`src/rtl/div_seq.sv`:
```
// Iterative RV32M DIV/DIVU/REM/REMU sequencer: 32-step restoring division,
// one quotient bit per cycle, with pipeline stall request and one-cycle ready pulse.
module div_seq (
    input  logic        clk,
    input  logic        rst,
    input  logic        start_i,
    input  logic [1:0]  op_i,
    input  logic [31:0] dividend_i,
    input  logic [31:0] divisor_i,
    input  logic        annul_i,
    output logic [31:0] result_o,
    output logic        ready_o,
    output logic        stall_req_o,
    output logic        busy_o
);

    typedef enum logic [1:0] {StIdle, StCalc, StDone} state_e;

    state_e      state_q, state_d;
    logic        is_rem_q;
    logic        q_neg_q;
    logic        r_neg_q;
    logic [32:0] rem_q;
    logic [31:0] quo_q;
    logic [31:0] dvs_q;
    logic [4:0]  cnt_q;

    logic        is_signed, sd, ss;
    logic [31:0] abs_dvd, abs_dvs;
    logic        div_zero, ovf, special, accept;
    logic [31:0] special_res;

    always_comb begin
        is_signed   = ~op_i[0];
        sd          = is_signed & dividend_i[31];
        ss          = is_signed & divisor_i[31];
        abs_dvd     = sd ? -dividend_i : dividend_i;
        abs_dvs     = ss ? -divisor_i : divisor_i;
        div_zero    = (divisor_i == 32'd0);
        ovf         = is_signed && (dividend_i == 32'h8000_0000) &&
                      (divisor_i == 32'hFFFF_FFFF);
        special     = div_zero | ovf;
        accept      = (state_q == StIdle) && start_i && !annul_i;
        special_res = 32'd0;
        if (div_zero) begin
            special_res = op_i[1] ? dividend_i : 32'hFFFF_FFFF;
        end else begin
            special_res = op_i[1] ? 32'd0 : 32'h8000_0000;
        end
    end

    // One restoring step; the quotient register doubles as the dividend shifter.
    logic [33:0] shifted, diff;
    logic        take;
    logic [32:0] rem_nxt;
    logic [31:0] quo_nxt, q_fix, r_fix, final_res;

    always_comb begin
        shifted   = {rem_q, quo_q[31]};
        diff      = shifted - {2'b00, dvs_q};
        take      = ~diff[33];
        rem_nxt   = take ? diff[32:0] : shifted[32:0];
        quo_nxt   = {quo_q[30:0], take};
        q_fix     = q_neg_q ? -quo_nxt : quo_nxt;
        r_fix     = r_neg_q ? -rem_nxt[31:0] : rem_nxt[31:0];
        final_res = is_rem_q ? r_fix : q_fix;
    end

    always_ff @(posedge clk) begin
        if (rst) begin
            state_q <= StIdle;
        end else begin
            state_q <= state_d;
        end
    end

    always_comb begin
        state_d = state_q;
        unique case (state_q)
            StIdle:  if (accept) state_d = special ? StDone : StCalc;
            StCalc:  if (cnt_q == 5'd31) state_d = StDone;
            StDone:  state_d = StIdle;
            default: state_d = StIdle;
        endcase
        if (annul_i) begin
            state_d = StIdle;
        end
    end

    always_ff @(posedge clk) begin
        if (rst) begin
            is_rem_q <= 1'b0;
            q_neg_q  <= 1'b0;
            r_neg_q  <= 1'b0;
            rem_q    <= 33'd0;
            quo_q    <= 32'd0;
            dvs_q    <= 32'd0;
            cnt_q    <= 5'd0;
            result_o <= 32'd0;
        end else if (accept) begin
            is_rem_q <= op_i[1];
            q_neg_q  <= sd ^ ss;
            r_neg_q  <= sd;
            rem_q    <= 33'd0;
            quo_q    <= abs_dvd;
            dvs_q    <= abs_dvs;
            cnt_q    <= 5'd0;
            if (special) begin
                result_o <= special_res;
            end
        end else if (state_q == StCalc && !annul_i) begin
            rem_q <= rem_nxt;
            quo_q <= quo_nxt;
            cnt_q <= cnt_q + 5'd1;
            if (cnt_q == 5'd31) begin
                result_o <= final_res;
            end
        end
    end

    assign ready_o     = (state_q == StDone);
    assign busy_o      = (state_q != StIdle);
    assign stall_req_o = accept || (state_q == StCalc);

endmodule
```
`config.mk`:
```
export PLATFORM = ihp-sg13g2
export DESIGN_NAME = div_seq
export DESIGN_NICKNAME = d
export VERILOG_FILES = /design/src/rtl/div_seq.sv
export SDC_FILE = /design/constraint.sdc
export NUM_CORES = 1
export LEC_CHECK = 0
export BUFFER_PORTS_ARGS = -buffer_cell sg13g2_buf_2
export CAP_MARGIN = 5
export CORE_MARGIN = 22
export CORE_UTILIZATION = 35
export DETAILED_ROUTE_END_ITERATION = 16
export PLACE_DENSITY = 0.59
export SYNTH_ARGS = -nofsm -noshare
export SYNTH_HDL_FRONTEND = slang
export SYNTH_SLANG_ARGS = --single-unit
```
`constraint.sdc`:
```
create_clock -name clk -period 2.99 [get_ports clk]
set_input_delay 0.4485 -clock clk [delete_from_list [all_inputs] [get_ports clk]]
set_output_delay 0.4485 -clock clk [all_outputs]
set_load 0.1 [all_outputs]
```
# Word-level counts from Yosys, hierarchy flattened
# Cells that the tools add are included.
[word_totals] reg_bits=139 wordCells=64 output_inout_bits=35 in_bits=70
[op_classes] eq_ne=8 mux=19 addsub=6 bitwise=6 n_reduce_logical=16
[op_table] op="two-way mux 32 bit" n=14
[op_table] op="negation 32 bit" n=4
[op_table] op="== test 32 bit (second input constant)" n=2
[op_table] op="subtractor 34 x 32 -> 34 bit" n=1
[op_table] op="two-way mux 33 bit" n=1
[op_table] op="logical NOT 32 bit" n=1
[op_table] op="two-way mux 2 bit" n=3
[op_table] op="inequality test 2 bit (second input constant)" n=3
[op_table] op="nonzero test 2 bit" n=3
[op_table] op="adder 5 x 1 -> 5 bit (second input constant)" n=1
[op_table] op="== test 5 bit (second input constant)" n=1
[op_table] op="logical AND 1 bit" n=5
[op_table] op="one-hot mux 2 bit (2 select lines)" n=1
[op_table] op="OR reduction 2 bit" n=2
[op_table] op="AND reduction 3 bit" n=1
[op_table] op="bitwise AND 1 bit" n=2
[op_table] op="== test 2 x 1 -> 1 bit (second input constant)" n=1
[op_table] op="== test 2 bit (second input constant)" n=1
[op_table] op="logical NOT 2 bit" n=1
[op_table] op="NOT 1 bit" n=2
[op_table] op="AND reduction 2 bit" n=1
[op_table] op="logical NOT 1 bit" n=1
[op_table] op="logical OR 1 bit" n=1
[op_table] op="bitwise OR 1 bit" n=1
[op_table] op="XOR 1 bit" n=1

# Longest topological paths before layout
# Gate-level depths: netlist of run 1.
[logic_depth] word_depth=8 depth_mapped=27 depth_no_buf=17

# Worst setup path after synthesis of run 1
# Ideal clock, no wire load.
[synth_timing] path_type="register -> register" start="register dvs_q[0]" end="register result_o[31]" synth_period_minus_slack_ns=3.068 t_required_ns=2.852 n_path_buf=10 arrival_time_ns=2.930 path_stages_with_launch=28 slack_ns=-0.078 path_cell_list="dfrbpq_1 buf_8 nor2b_2 a21oi_1 a221oi_1 buf_1 a221oi_1 buf_2 o21ai_1 buf_4 nand2b_1 buf_8 nand3_1 buf_4 and3_2 buf_4 or4_1 buf_2 or4_1 buf_2 or4_1 buf_2 nor3_1 nor2b_1 nand2b_1 xnor2_1 a221oi_1 a221oi_1"
[synth_via] elab_chain_cells=8 word_cells_on_any_way=11 cone_classes="3 x add/sub; 7 x mux; 1 x bitwise"
[synth_rtl] item="start, declared" line="25" source="logic [31:0] dvs_q;"
[synth_rtl] item="start signal, assigned" line="106" source="dvs_q <= abs_dvs;"
[synth_rtl] item="subtractor 34 x 32 -> 34 bit (*)" line="60" source="diff = shifted - {2'b00, dvs_q};"
[synth_rtl] item="two-way mux 33 bit or NOT 1 bit (tied branches)" line="62, 61"
[synth_rtl] item="negation 32 bit (on tied branches)" line="65, 64"
[synth_rtl] item="two-way mux 32 bit (on tied branches)" line="65, 64"
[synth_rtl] item="two-way mux 32 bit (*)" line="66" source="final_res = is_rem_q ? r_fix : q_fix;"
[synth_rtl] item="two-way mux 32 bit (*)" line="115" source="if (cnt_q == 5'd31) begin"
[synth_rtl] item="two-way mux 32 bit (*)" line="111" source="end else if (state_q == StCalc && !annul_i) begin"
[synth_rtl] item="two-way mux 32 bit (*)" line="100" source="end else if (accept) begin"
[synth_rtl] item="end signal, assigned" line="109" source="result_o <= special_res;"
[synth_rtl] item="end signal, assigned" line="116" source="result_o <= final_res;"
[synth_rtl] item="end, declared" line="11" source="output logic [31:0] result_o,"
# Mark *: on every way between the ends. The rest lies on a longest branch, timed or not. The select of a mux whose other input is x is not followed.
# A chain may end at the register's enable or synchronous reset.

# Worst setup path after layout of run 1
[layout_timing] start="register dvs_q[6]" end="register result_o[28]"
# The elaborated chain is that of the path after synthesis.

==> flow_metrics.tcl, run 1 <==
set metrics [dict create \
    drv_fanout 1 \
    p_comb_frac 0.195 \
    start_kind "register" \
    port_buffers 104 \
    ys_seq_elements 139 \
    max_freq_mhz 314 \
    grt_pass1_vias 13100 \
    r2r-start "dvs_q[6]" \
    final.period_utilization 1.07 \
    synthToLayoutAreaGrowth_pct 22.6 \
    rsz0062_at_grt "true" \
    whs_path_depth 2 \
    yosysSeqAreaShare 0.300 \
    wl_metal2_um 31600 \
    gp_congestion 0.525 \
    wl_metal4_um 2720 \
    holdWs_ps 240 \
    tap_cells 0 \
    hp-class "in2reg" \
    status "finished with violations" \
    drt-pass1-iter-count 5 \
    grt_max_degree 17 \
    worstPathArrival_ps 3440 \
    clkTransAtPathRegs_ps 30 \
    clk_latency_ps 380 \
    wl_metal3_um 26200 \
    htreeDepth 5 \
    dpl.hpwl_um 48800 \
    cts_tree "done" \
    cts.sinks 139 \
    synth.top_cell.area_share 0.300 \
    core_um2 64400 \
    ant_nets 0 \
    synth.avg_cell_area_um2 12.7 \
    drv_slew 0 \
    p_seq_frac 0.426 \
    endpoint_kind "register" \
    p_switching_uw 1450 \
    drc_errors 0 \
    setup_ws_ps -197 \
    rows 67 \
    syn_inst 1778 \
    die_width_um 298 \
    yosys_most_used_dff "dfrbpq_1" \
    violations "max-fanout violations, negative setup slack" \
    worstPathRequired_ps 3240 \
    finalSetupViolCount 14 \
    wire_per_inst_um 26.7 \
    min_from "annul_i" \
    netlist_area_um2 22700 \
    via_per_inst 5.91 \
    drive_above_1_share 0.123 \
    post-route-util 0.431 \
    grtUsageTotal 0.0873 \
    period_needed_ps 3190 \
    totalWireLength_um 60600 \
    die_height_um 298 \
    p_clk_frac 0.379 \
    die_area_um2 89100 \
    cts_buffers 49 \
    p_leak_uw 2.40 \
    grt_pass1_wl_um 90800 \
    synth.largest_area_cell "dfrbpq_1" \
    antenna_found_initial 0 \
    initial_core_util 0.352 \
    crit_type "reg2reg" \
    io_pins 105 \
    min_to "state_q[0]" \
    crit_fanout 4 \
    clock_path_buffers 3 \
    synth_area_leaders "dfrbpq_1, nor2_1, xnor2_1" \
    hold_viol 0 \
    power_uw 6190 \
    ys_top_cells_by_count "nor2_1, buf_1, dfrbpq_1, a21oi_1, xnor2_1" \
    swShare 0.234 \
    max_cap_viol_count 0 \
    peakVddDrop_uv 6480 \
    r2r_slack_ps -200 \
    worst-r2r-cell-count 21 \
    finalNetCount 2329 \
    relSlewSlack 0.815 \
    timing.rr.end "result_o[28]" \
    max_slew.worst_pin.slew_ps 463 \
    skew_ps 9.46 \
    overflow 0 \
    ctsHoldBuffers 0 \
    power.density_nw_per_um2 223 \
    diodes 0 \
    drt-initial-drc-count 904 \
    cts_root_buf "buf_8" \
    vias 13400 \
    ys_types 35 \
    yosysMostFrequentCell "nor2_1" \
    yosysWarnings 1 \
    p_int_uw 4740 \
]
==> sequential cells by signal, indices dropped and copies added (netlist names) <==
signal and count:
state_q 2, cnt_q 5, result_o 32, quo_q 32
rem_q 33, dvs_q 32, r_neg_q 1, q_neg_q 1
is_rem_q 1
==> logic make-up after synthesis <==
logic type | share of synthesized area
AOI/OAI and AO/OA | 0.157
xor gates and xnor gates | 0.117
muxes | 0.00800
buffers and inverters | 0.110
other | 0.000320
and+or+nand+nor | 0.308
DFF | 0.300
==> stage by stage <==
| stage | setup TNS (ps) | cells | area [µm²] | worst slack (ps) |
|---|---|---|---|---|
| floorplan | -47.1 | 1916 | 23700 | -37.0 |
| global placement | -10580 | 2162 | 25400 | -490 |
| detailed placement | -10500 | 2162 | 25400 | -459 |
| CTS | -436 | 2254 | 27300 | -93.8 |
| global route | -7320 | 2268 | 27800 | -490 |
| finish | -1760 | 2268 | 27800 | -197 |
==> power by group through the flow <==
stage	logic (µW)	registers, µW	clock network (µW)
2_1_floorplan	761	2620	0
3_3_place_gp	1040	2650	0
3_5_place_dp	1050	2650	0
4_1_cts	1080	2630	2370
5_1_grt	1320	2640	2460
6_report	1210	2640	2350
==> timing repair <==
item,in CTS,in global routing
pin swaps,36,69
resized for setup,16,55
gates cloned,0,0
setup buffers,34,21
endpoints found under the setup margin,15,33
==> metal layers <==
| layer | share of wire | track usage |
|---|---|---|
| Metal5 | 0.00038 | 0 |
| Metal4 | 0.045 | 0.00231 |
| Metal3 | 0.43 | 0.137 |
| Metal2 | 0.52 | 0.219 |
==> cells in the final DEF (no fill, tap or decap), types with 44 or more instances in the layout <==
cell type	n
xnor2_1	127
inv_1	62
nand2b_1	73
o21ai_1	122
nor3_1	89
a21oi_1	120
tiehi	139
xor2_1	55
buf_1	376
nand2_1	123
nor2b_1	44
buf_2	132
nor2_1	255
dfrbpq_1	131
a22oi_1	47
buf_8	48
==> worst max-delay path, stage by stage (launching register included) <==
cell	delay, ps
dfrbpq_2	200
nand2b_1	110
nand3_1	60
nand4_1	190
a221oi_1	270
o21ai_1	190
nand2b_1	140
buf_1	90
buf_2	90
a21oi_2	80
o21ai_1	90
a22oi_1	140
and3_1	150
and3_2	170
nand4_1	180
buf_4	130
or3_1	180
o21ai_1	170
xnor2_1	130
buf_2	110
a221oi_1	150
nor2_1	50
==> area by class of cell <==
class                   count  area, µm²
fillers                  4147      36600
multi-input cells        1344      13600
flip-flops and latches    139       6820
repair buffers            535       4520
clock buffers              49       1500
tie cells                 139       1010
inverters                  51        278
clock inverters            11       59.9
==> how the worst max path moves through the flow <==
stage / startpoint / endpoint / slack, ps / depth (start not counted)
floorplan: divisor_i[0] / result_o[31] / -40 / 22
global placement: dividend_i[3] / result_o[26] / -490 / 20
detailed placement: dividend_i[3] / result_o[26] / -460 / 20
CTS: dvs_q[0] / result_o[28] / -90 / 20
global route: dvs_q[0] / result_o[28] / -490 / 20
finish: dvs_q[6] / result_o[28] / -200 / 21
Power figures use the tool's default switching activity.
==> run 2, diff against run 1 <==
- PLACE_DENSITY: 0.59 -> 0.63
==> run 2 against run 1 <==
Register-to-register slack better by 110 ps. Final cell count shrank 1.9%. The run still ends with max-fanout violations, negative setup slack unresolved. Core utilization fell by 0.80 points.
==> flow_metrics.tcl, run 2 (synthesis results as in run 1) <==
set metrics [dict create \
    finalSetupViolCount 13 \
    wire_per_inst_um 26.5 \
    drv_fanout 1 \
    start_kind "register" \
    worstPathCellList "buf_2 -> nand2b_1 -> o21ai_1 -> a221oi_1 -> buf_2 -> a221oi_1 -> buf_2 -> o21ai_1 -> nand2b_1 -> buf_1 -> and4_1 -> o21ai_1 -> a22oi_1 -> buf_1 -> and3_1 -> and3_2 -> nand4_1 -> buf_2 -> or3_1 -> buf_1 -> or3_1 -> nand3_1 -> nand3_1 -> a221oi_1" \
    clk_latency_ps 380 \
    hp-class "in2reg" \
    r2r_slack_ps -80 \
    rsz0062_at_grt "true" \
    timing.rr.end "result_o[31]" \
    cts_tree "done" \
    antenna_found_initial 0 \
    most-common-layout-cells "buf_1, nor2_1, tiehi" \
    die_height_um 298 \
    largest_reg_flops 33 \
    cp.depth 24 \
    setup-tns-final_ps -556 \
    tap_cells 0 \
    setup_ws_ps -82.7 \
    overflow 0 \
    final_common_cell "buf_1" \
    max_freq_mhz 325 \
    die_width_um 298 \
    io_pins 105 \
    cts_buffers 49 \
    final.period_utilization 1.03 \
    die_area_um2 89100 \
    gp_congestion 0.518 \
    cp-endpoint "result_o[31]" \
    worstPathRequired_ps 3220 \
    skew_ps 11.9 \
    clock_path_buffers 3 \
    core_um2 64400 \
    hold_viol 0 \
    diodes 0 \
    post-place-ws_ps -286 \
    crit_top_cell "buf_2" \
    drv_slew 0 \
    drt-initial-drc-count 827 \
    finalNetCount 2287 \
    cts.sinks 139 \
    totalWireLength_um 59000 \
    ant_nets 0 \
    startpoint "dvs_q[4]" \
    clkTransAtPathRegs_ps 30 \
    grt_pass1_vias 13000 \
    critPathBufInv 7 \
    slowest_stage "dfrbpq_1" \
    ctsHoldBuffers 0 \
    htreeDepth 5 \
    regMostFlops "rem_q" \
    status "finished with violations" \
    power.density_nw_per_um2 224 \
    crit_type "reg2reg" \
    dpl.hpwl_um 48000 \
    max_slew.worst_pin.slew_ps 412 \
    cp_top_family "simple AND/OR/NAND/NOR gates" \
    peakVddDrop_uv 14000 \
    synthToLayoutAreaGrowth_pct 20.3 \
    worstPathArrival_ps 3300 \
    drc_errors 0 \
    rows 67 \
    grt_max_degree 17 \
    drt-pass1-iter-count 5 \
    p_leak_uw 2.43 \
    max_cap_viol_count 0 \
    r2r-start "dvs_q[4]" \
    port_buffers 104 \
    holdWs_ps 244 \
    vias 13300 \
    period_needed_ps 3070 \
    crit_fanout 4 \
    relSlewSlack 0.836 \
    cts_root_buf "buf_8" \
    grtUsageTotal 0.0861 \
    drive_above_1_share 0.121 \
    initial_core_util 0.352 \
    grt_pass1_wl_um 89900 \
    violations "max-fanout violations, negative setup slack" \
    cpPeakStageDelay_ps 180 \
    endpoint_kind "register" \
    worst-r2r-cell-count 24 \
    via_per_inst 5.97 \
]
## run 2: cell types whose count changed in the layout (fill, tap and decap cells not counted), sizes merged
cell / delta
buf: -42
## run 2: repair_timing
| item | 4_1_cts | 5_1_grt |
|---|---|---|
| gates resized for setup | 18 | 41 |
| endpoints found under the setup margin | 11 | 34 |
| pin swaps | 24 | 59 |
| cloned | 0 | 0 |
| setup buffers | 27 | 24 |
## run 2: worst min-delay path by stage
stage	endpoint	cells after the start	start
floorplan	rem_q[32]	2	rem_q[31]
global placement	result_o[9]	2	result_o[9]
detailed placement	result_o[9]	2	result_o[9]
CTS	state_q[0]	2	annul_i
global route	state_q[0]	2	annul_i
finish	state_q[0]	2	annul_i
## run 2: area by class of cell
class / count / area, µm²
Clock buffer: 49 / 1500
Timing Repair Buffer: 493 / 4040
Clock inverter: 11 / 59.9
Tie cell: 139 / 1010
Multi-Input combinational cell: 1344 / 13600
Sequential cell: 139 / 6830
Fill cell: 4134 / 37200
Inverter: 51 / 278
## run 2: where the power goes
group | internal [µW] | switching (µW)
combinational | 497 | 630
sequential | 2590 | 42.8
clock | 1600 | 741
total | 4690 | 1410
## run 2: layer usage
metal	global-route usage	wire length [µm]
Metal2	0.215	30200
Metal5	0	26
Metal3	0.130	24800
Metal4	0.00897	3920
## run 2: stage by stage
step | instance area, µm² | total power, µW | cells | util
3_5_place_dp | 25100 | 3680 | 2123 | 0.390
6_report | 27300 | 6100 | 2226 | 0.423
4_1_cts | 26900 | 6060 | 2209 | 0.418
3_3_place_gp | 25100 | 3660 | 2123 | 0.390
5_1_grt | 27300 | 6340 | 2226 | 0.423
2_1_floorplan | 23700 | 3380 | 1916 | -
==> run 3, diff against run 2 <==
- SETUP_SLACK_MARGIN: not set -> 0.05
- SLEW_MARGIN: not set -> 20
==> run 3 against run 2 <==
The run ends with max-fanout violations unresolved. Combinational power hardly changed. Maximum frequency grew 4.1%. First-iteration DRC count shrank 0.36%. Register-to-register slack improved by 120 ps. Non-clock buffer count is 4 higher. Clock skew shrank 2.8 ps. Worst setup slack improved by 120 ps. Flip-flop and latch count did not move. Global-route usage fell by 0.23 points. Power is 0.53% lower. Largest cell class unchanged. Highest routed layer unchanged.
==> flow_metrics.tcl, run 3 (synthesis results as in run 1) <==
set metrics [dict create \
    post-route-util 0.425 \
    drv_fanout 1 \
    p_comb_frac 0.181 \
    status "finished with violations" \
    max_cap_viol_count 0 \
    initial_core_util 0.352 \
    hp-class "in2reg" \
    fillers 4121 \
    slowest_stage "a221oi_1" \
    io_pins 105 \
    final_common_cell "buf_1" \
    dpl.hpwl_um 47500 \
    antenna_found_initial 0 \
    max_freq_mhz 339 \
    wire_per_inst_um 25.7 \
    cts.sinks 139 \
    ctsHoldBuffers 0 \
    startpoint "dvs_q[16]" \
    post-place-cells 2141 \
    swShare 0.230 \
    p_clk_frac 0.385 \
    largest_reg_flops 33 \
    drt-pass1-iter-count 5 \
    skew_ps 9.09 \
    p_seq_frac 0.434 \
    regArea_um2 6820 \
    start_kind "register" \
    die_width_um 298 \
    cts_tree "done" \
    cpPeakStageDelay_ps 250 \
    crit_fanout 4 \
    clk_latency_ps 380 \
    worstPathArrival_ps 3200 \
    ant_nets 0 \
    peakVddDrop_uv 6790 \
    p_switching_uw 1390 \
    drc_errors 0 \
    port_buffers 104 \
    htreeDepth 5 \
    diodes 0 \
    rsz0062_at_grt "true" \
    drv_slew 0 \
    totalWireLength_um 57300 \
    grt_max_degree 17 \
    r2r-start "dvs_q[16]" \
    endpoint_kind "register" \
    worstPathCellList "nor2b_2 -> o21ai_1 -> a221oi_1 -> o21ai_1 -> nand3_1 -> buf_4 -> nand2_2 -> o21ai_1 -> and3_2 -> buf_1 -> buf_1 -> a22oi_1 -> nor2b_2 -> and3_2 -> nand4_1 -> buf_4 -> buf_8 -> nor3_2 -> a21o_1 -> xnor2_1 -> buf_2 -> a221oi_1 -> nor2_1" \
    cts_root_buf "buf_8" \
    overflow 0 \
    core_um2 64400 \
    grt_pass1_wl_um 87700 \
    crit_top_cell "o21ai_1" \
    regMostFlops "rem_q" \
    post-place-ws_ps -375 \
    most-common-layout-cells "buf_1, nor2_1, tiehi" \
    worstPathRequired_ps 3240 \
    grt_pass1_vias 13000 \
    final_cells 2230 \
    cts_buffers 49 \
    rows 67 \
    clock_path_buffers 3 \
    p_int_uw 4670 \
    max_slew.worst_pin.slew_ps 400 \
    clkTransAtPathRegs_ps 30 \
    drive_above_1_share 0.120 \
    die_height_um 298 \
    tap_cells 0 \
    drt-initial-drc-count 824 \
    grtUsageTotal 0.0838 \
    period_needed_ps 2950 \
    finalNetCount 2291 \
    synthToLayoutAreaGrowth_pct 20.8 \
    relSlewSlack 0.840 \
    gp_congestion 0.527 \
    p_leak_uw 2.43 \
    setup_ws_ps 37.5 \
    power.density_nw_per_um2 222 \
    violations "max-fanout violations" \
    cp_top_family "compound AO/OA/AOI/OAI gates" \
    multiInputGateArea_um2 13500 \
    die_area_um2 89100 \
    hold_viol 0 \
    min_from "annul_i" \
    critPathBufInv 6 \
    crit_type "reg2reg" \
    power_uw 6070 \
    final.period_utilization 0.987 \
    finalSetupViolCount 0 \
    via_per_inst 5.87 \
    vias 13100 \
]
[run 3: through the flow]
stage / instance area, µm² / TNS, ps / hold WS (ps)
2_1_floorplan: 23700 / -47.1 / 282
3_3_place_gp: 25300 / -9200 / 296
3_5_place_dp: 25300 / -9900 / 301
4_1_cts: 26900 / 0 / 192
5_1_grt: 27400 / -2170 / 197
6_report: 27400 / 0 / 230
[run 3: power groups by stage]
| stage | clock network [µW] | logic (µW) | registers [µW] |
|---|---|---|---|
| 6_report | 2340 | 1100 | 2630 |
| 5_1_grt | 2450 | 1210 | 2640 |
| 4_1_cts | 2350 | 1050 | 2630 |
| 3_5_place_dp | 0 | 1040 | 2650 |
| 3_3_place_gp | 0 | 1030 | 2650 |
| 2_1_floorplan | 0 | 761 | 2620 |
[run 3: worst register-to-register path, stage by stage, from the launching register on]
cell and delay, ps:
dfrbpq_2 190, nor2b_2 110, o21ai_1 110, a221oi_1 250, o21ai_1 140, nand3_1 60, buf_4 100, nand2_2 60
o21ai_1 170, and3_2 210, buf_1 80, buf_1 80, a22oi_1 100, nor2b_2 70, and3_2 160, nand4_1 140
buf_4 130, buf_8 80, nor3_2 100, a21o_1 130, xnor2_1 60, buf_2 90, a221oi_1 150, nor2_1 60
[run 3: layout make-up]
cell class	instances	share of cell area
Multi-Input combinational cell	1344	0.494
Sequential cell	139	0.249
Timing Repair Buffer	497	0.152
Clock buffer	49	0.0549
Tie cell	139	0.0369
Inverter	51	0.0101
Clock inverter	11	0.00219
[run 3: per-layer routing]
metal   wire length, µm  vias to the layer above  track usage
Metal1                -                     6772            -
Metal2            29400                     5888        0.207
Metal3            24400                      417        0.131
Metal4             3470                        3      0.00535
Metal5                9                        -            0
[run 3: worst paths after layout]
check	endpoint	slack (ps)	cells past startpoint
setup reg to reg	result_o[29]	40	23
setup / recovery	result_o[29]	40	23
hold reg to reg	result_o[1]	310	2
hold / removal	state_q[0]	230	2
[run 3: what timing repair did]
action,CTS,global route
endpoints found under the setup margin,13,33
resized for setup,6,57
pin swaps,7,56
setup buffers,5,24
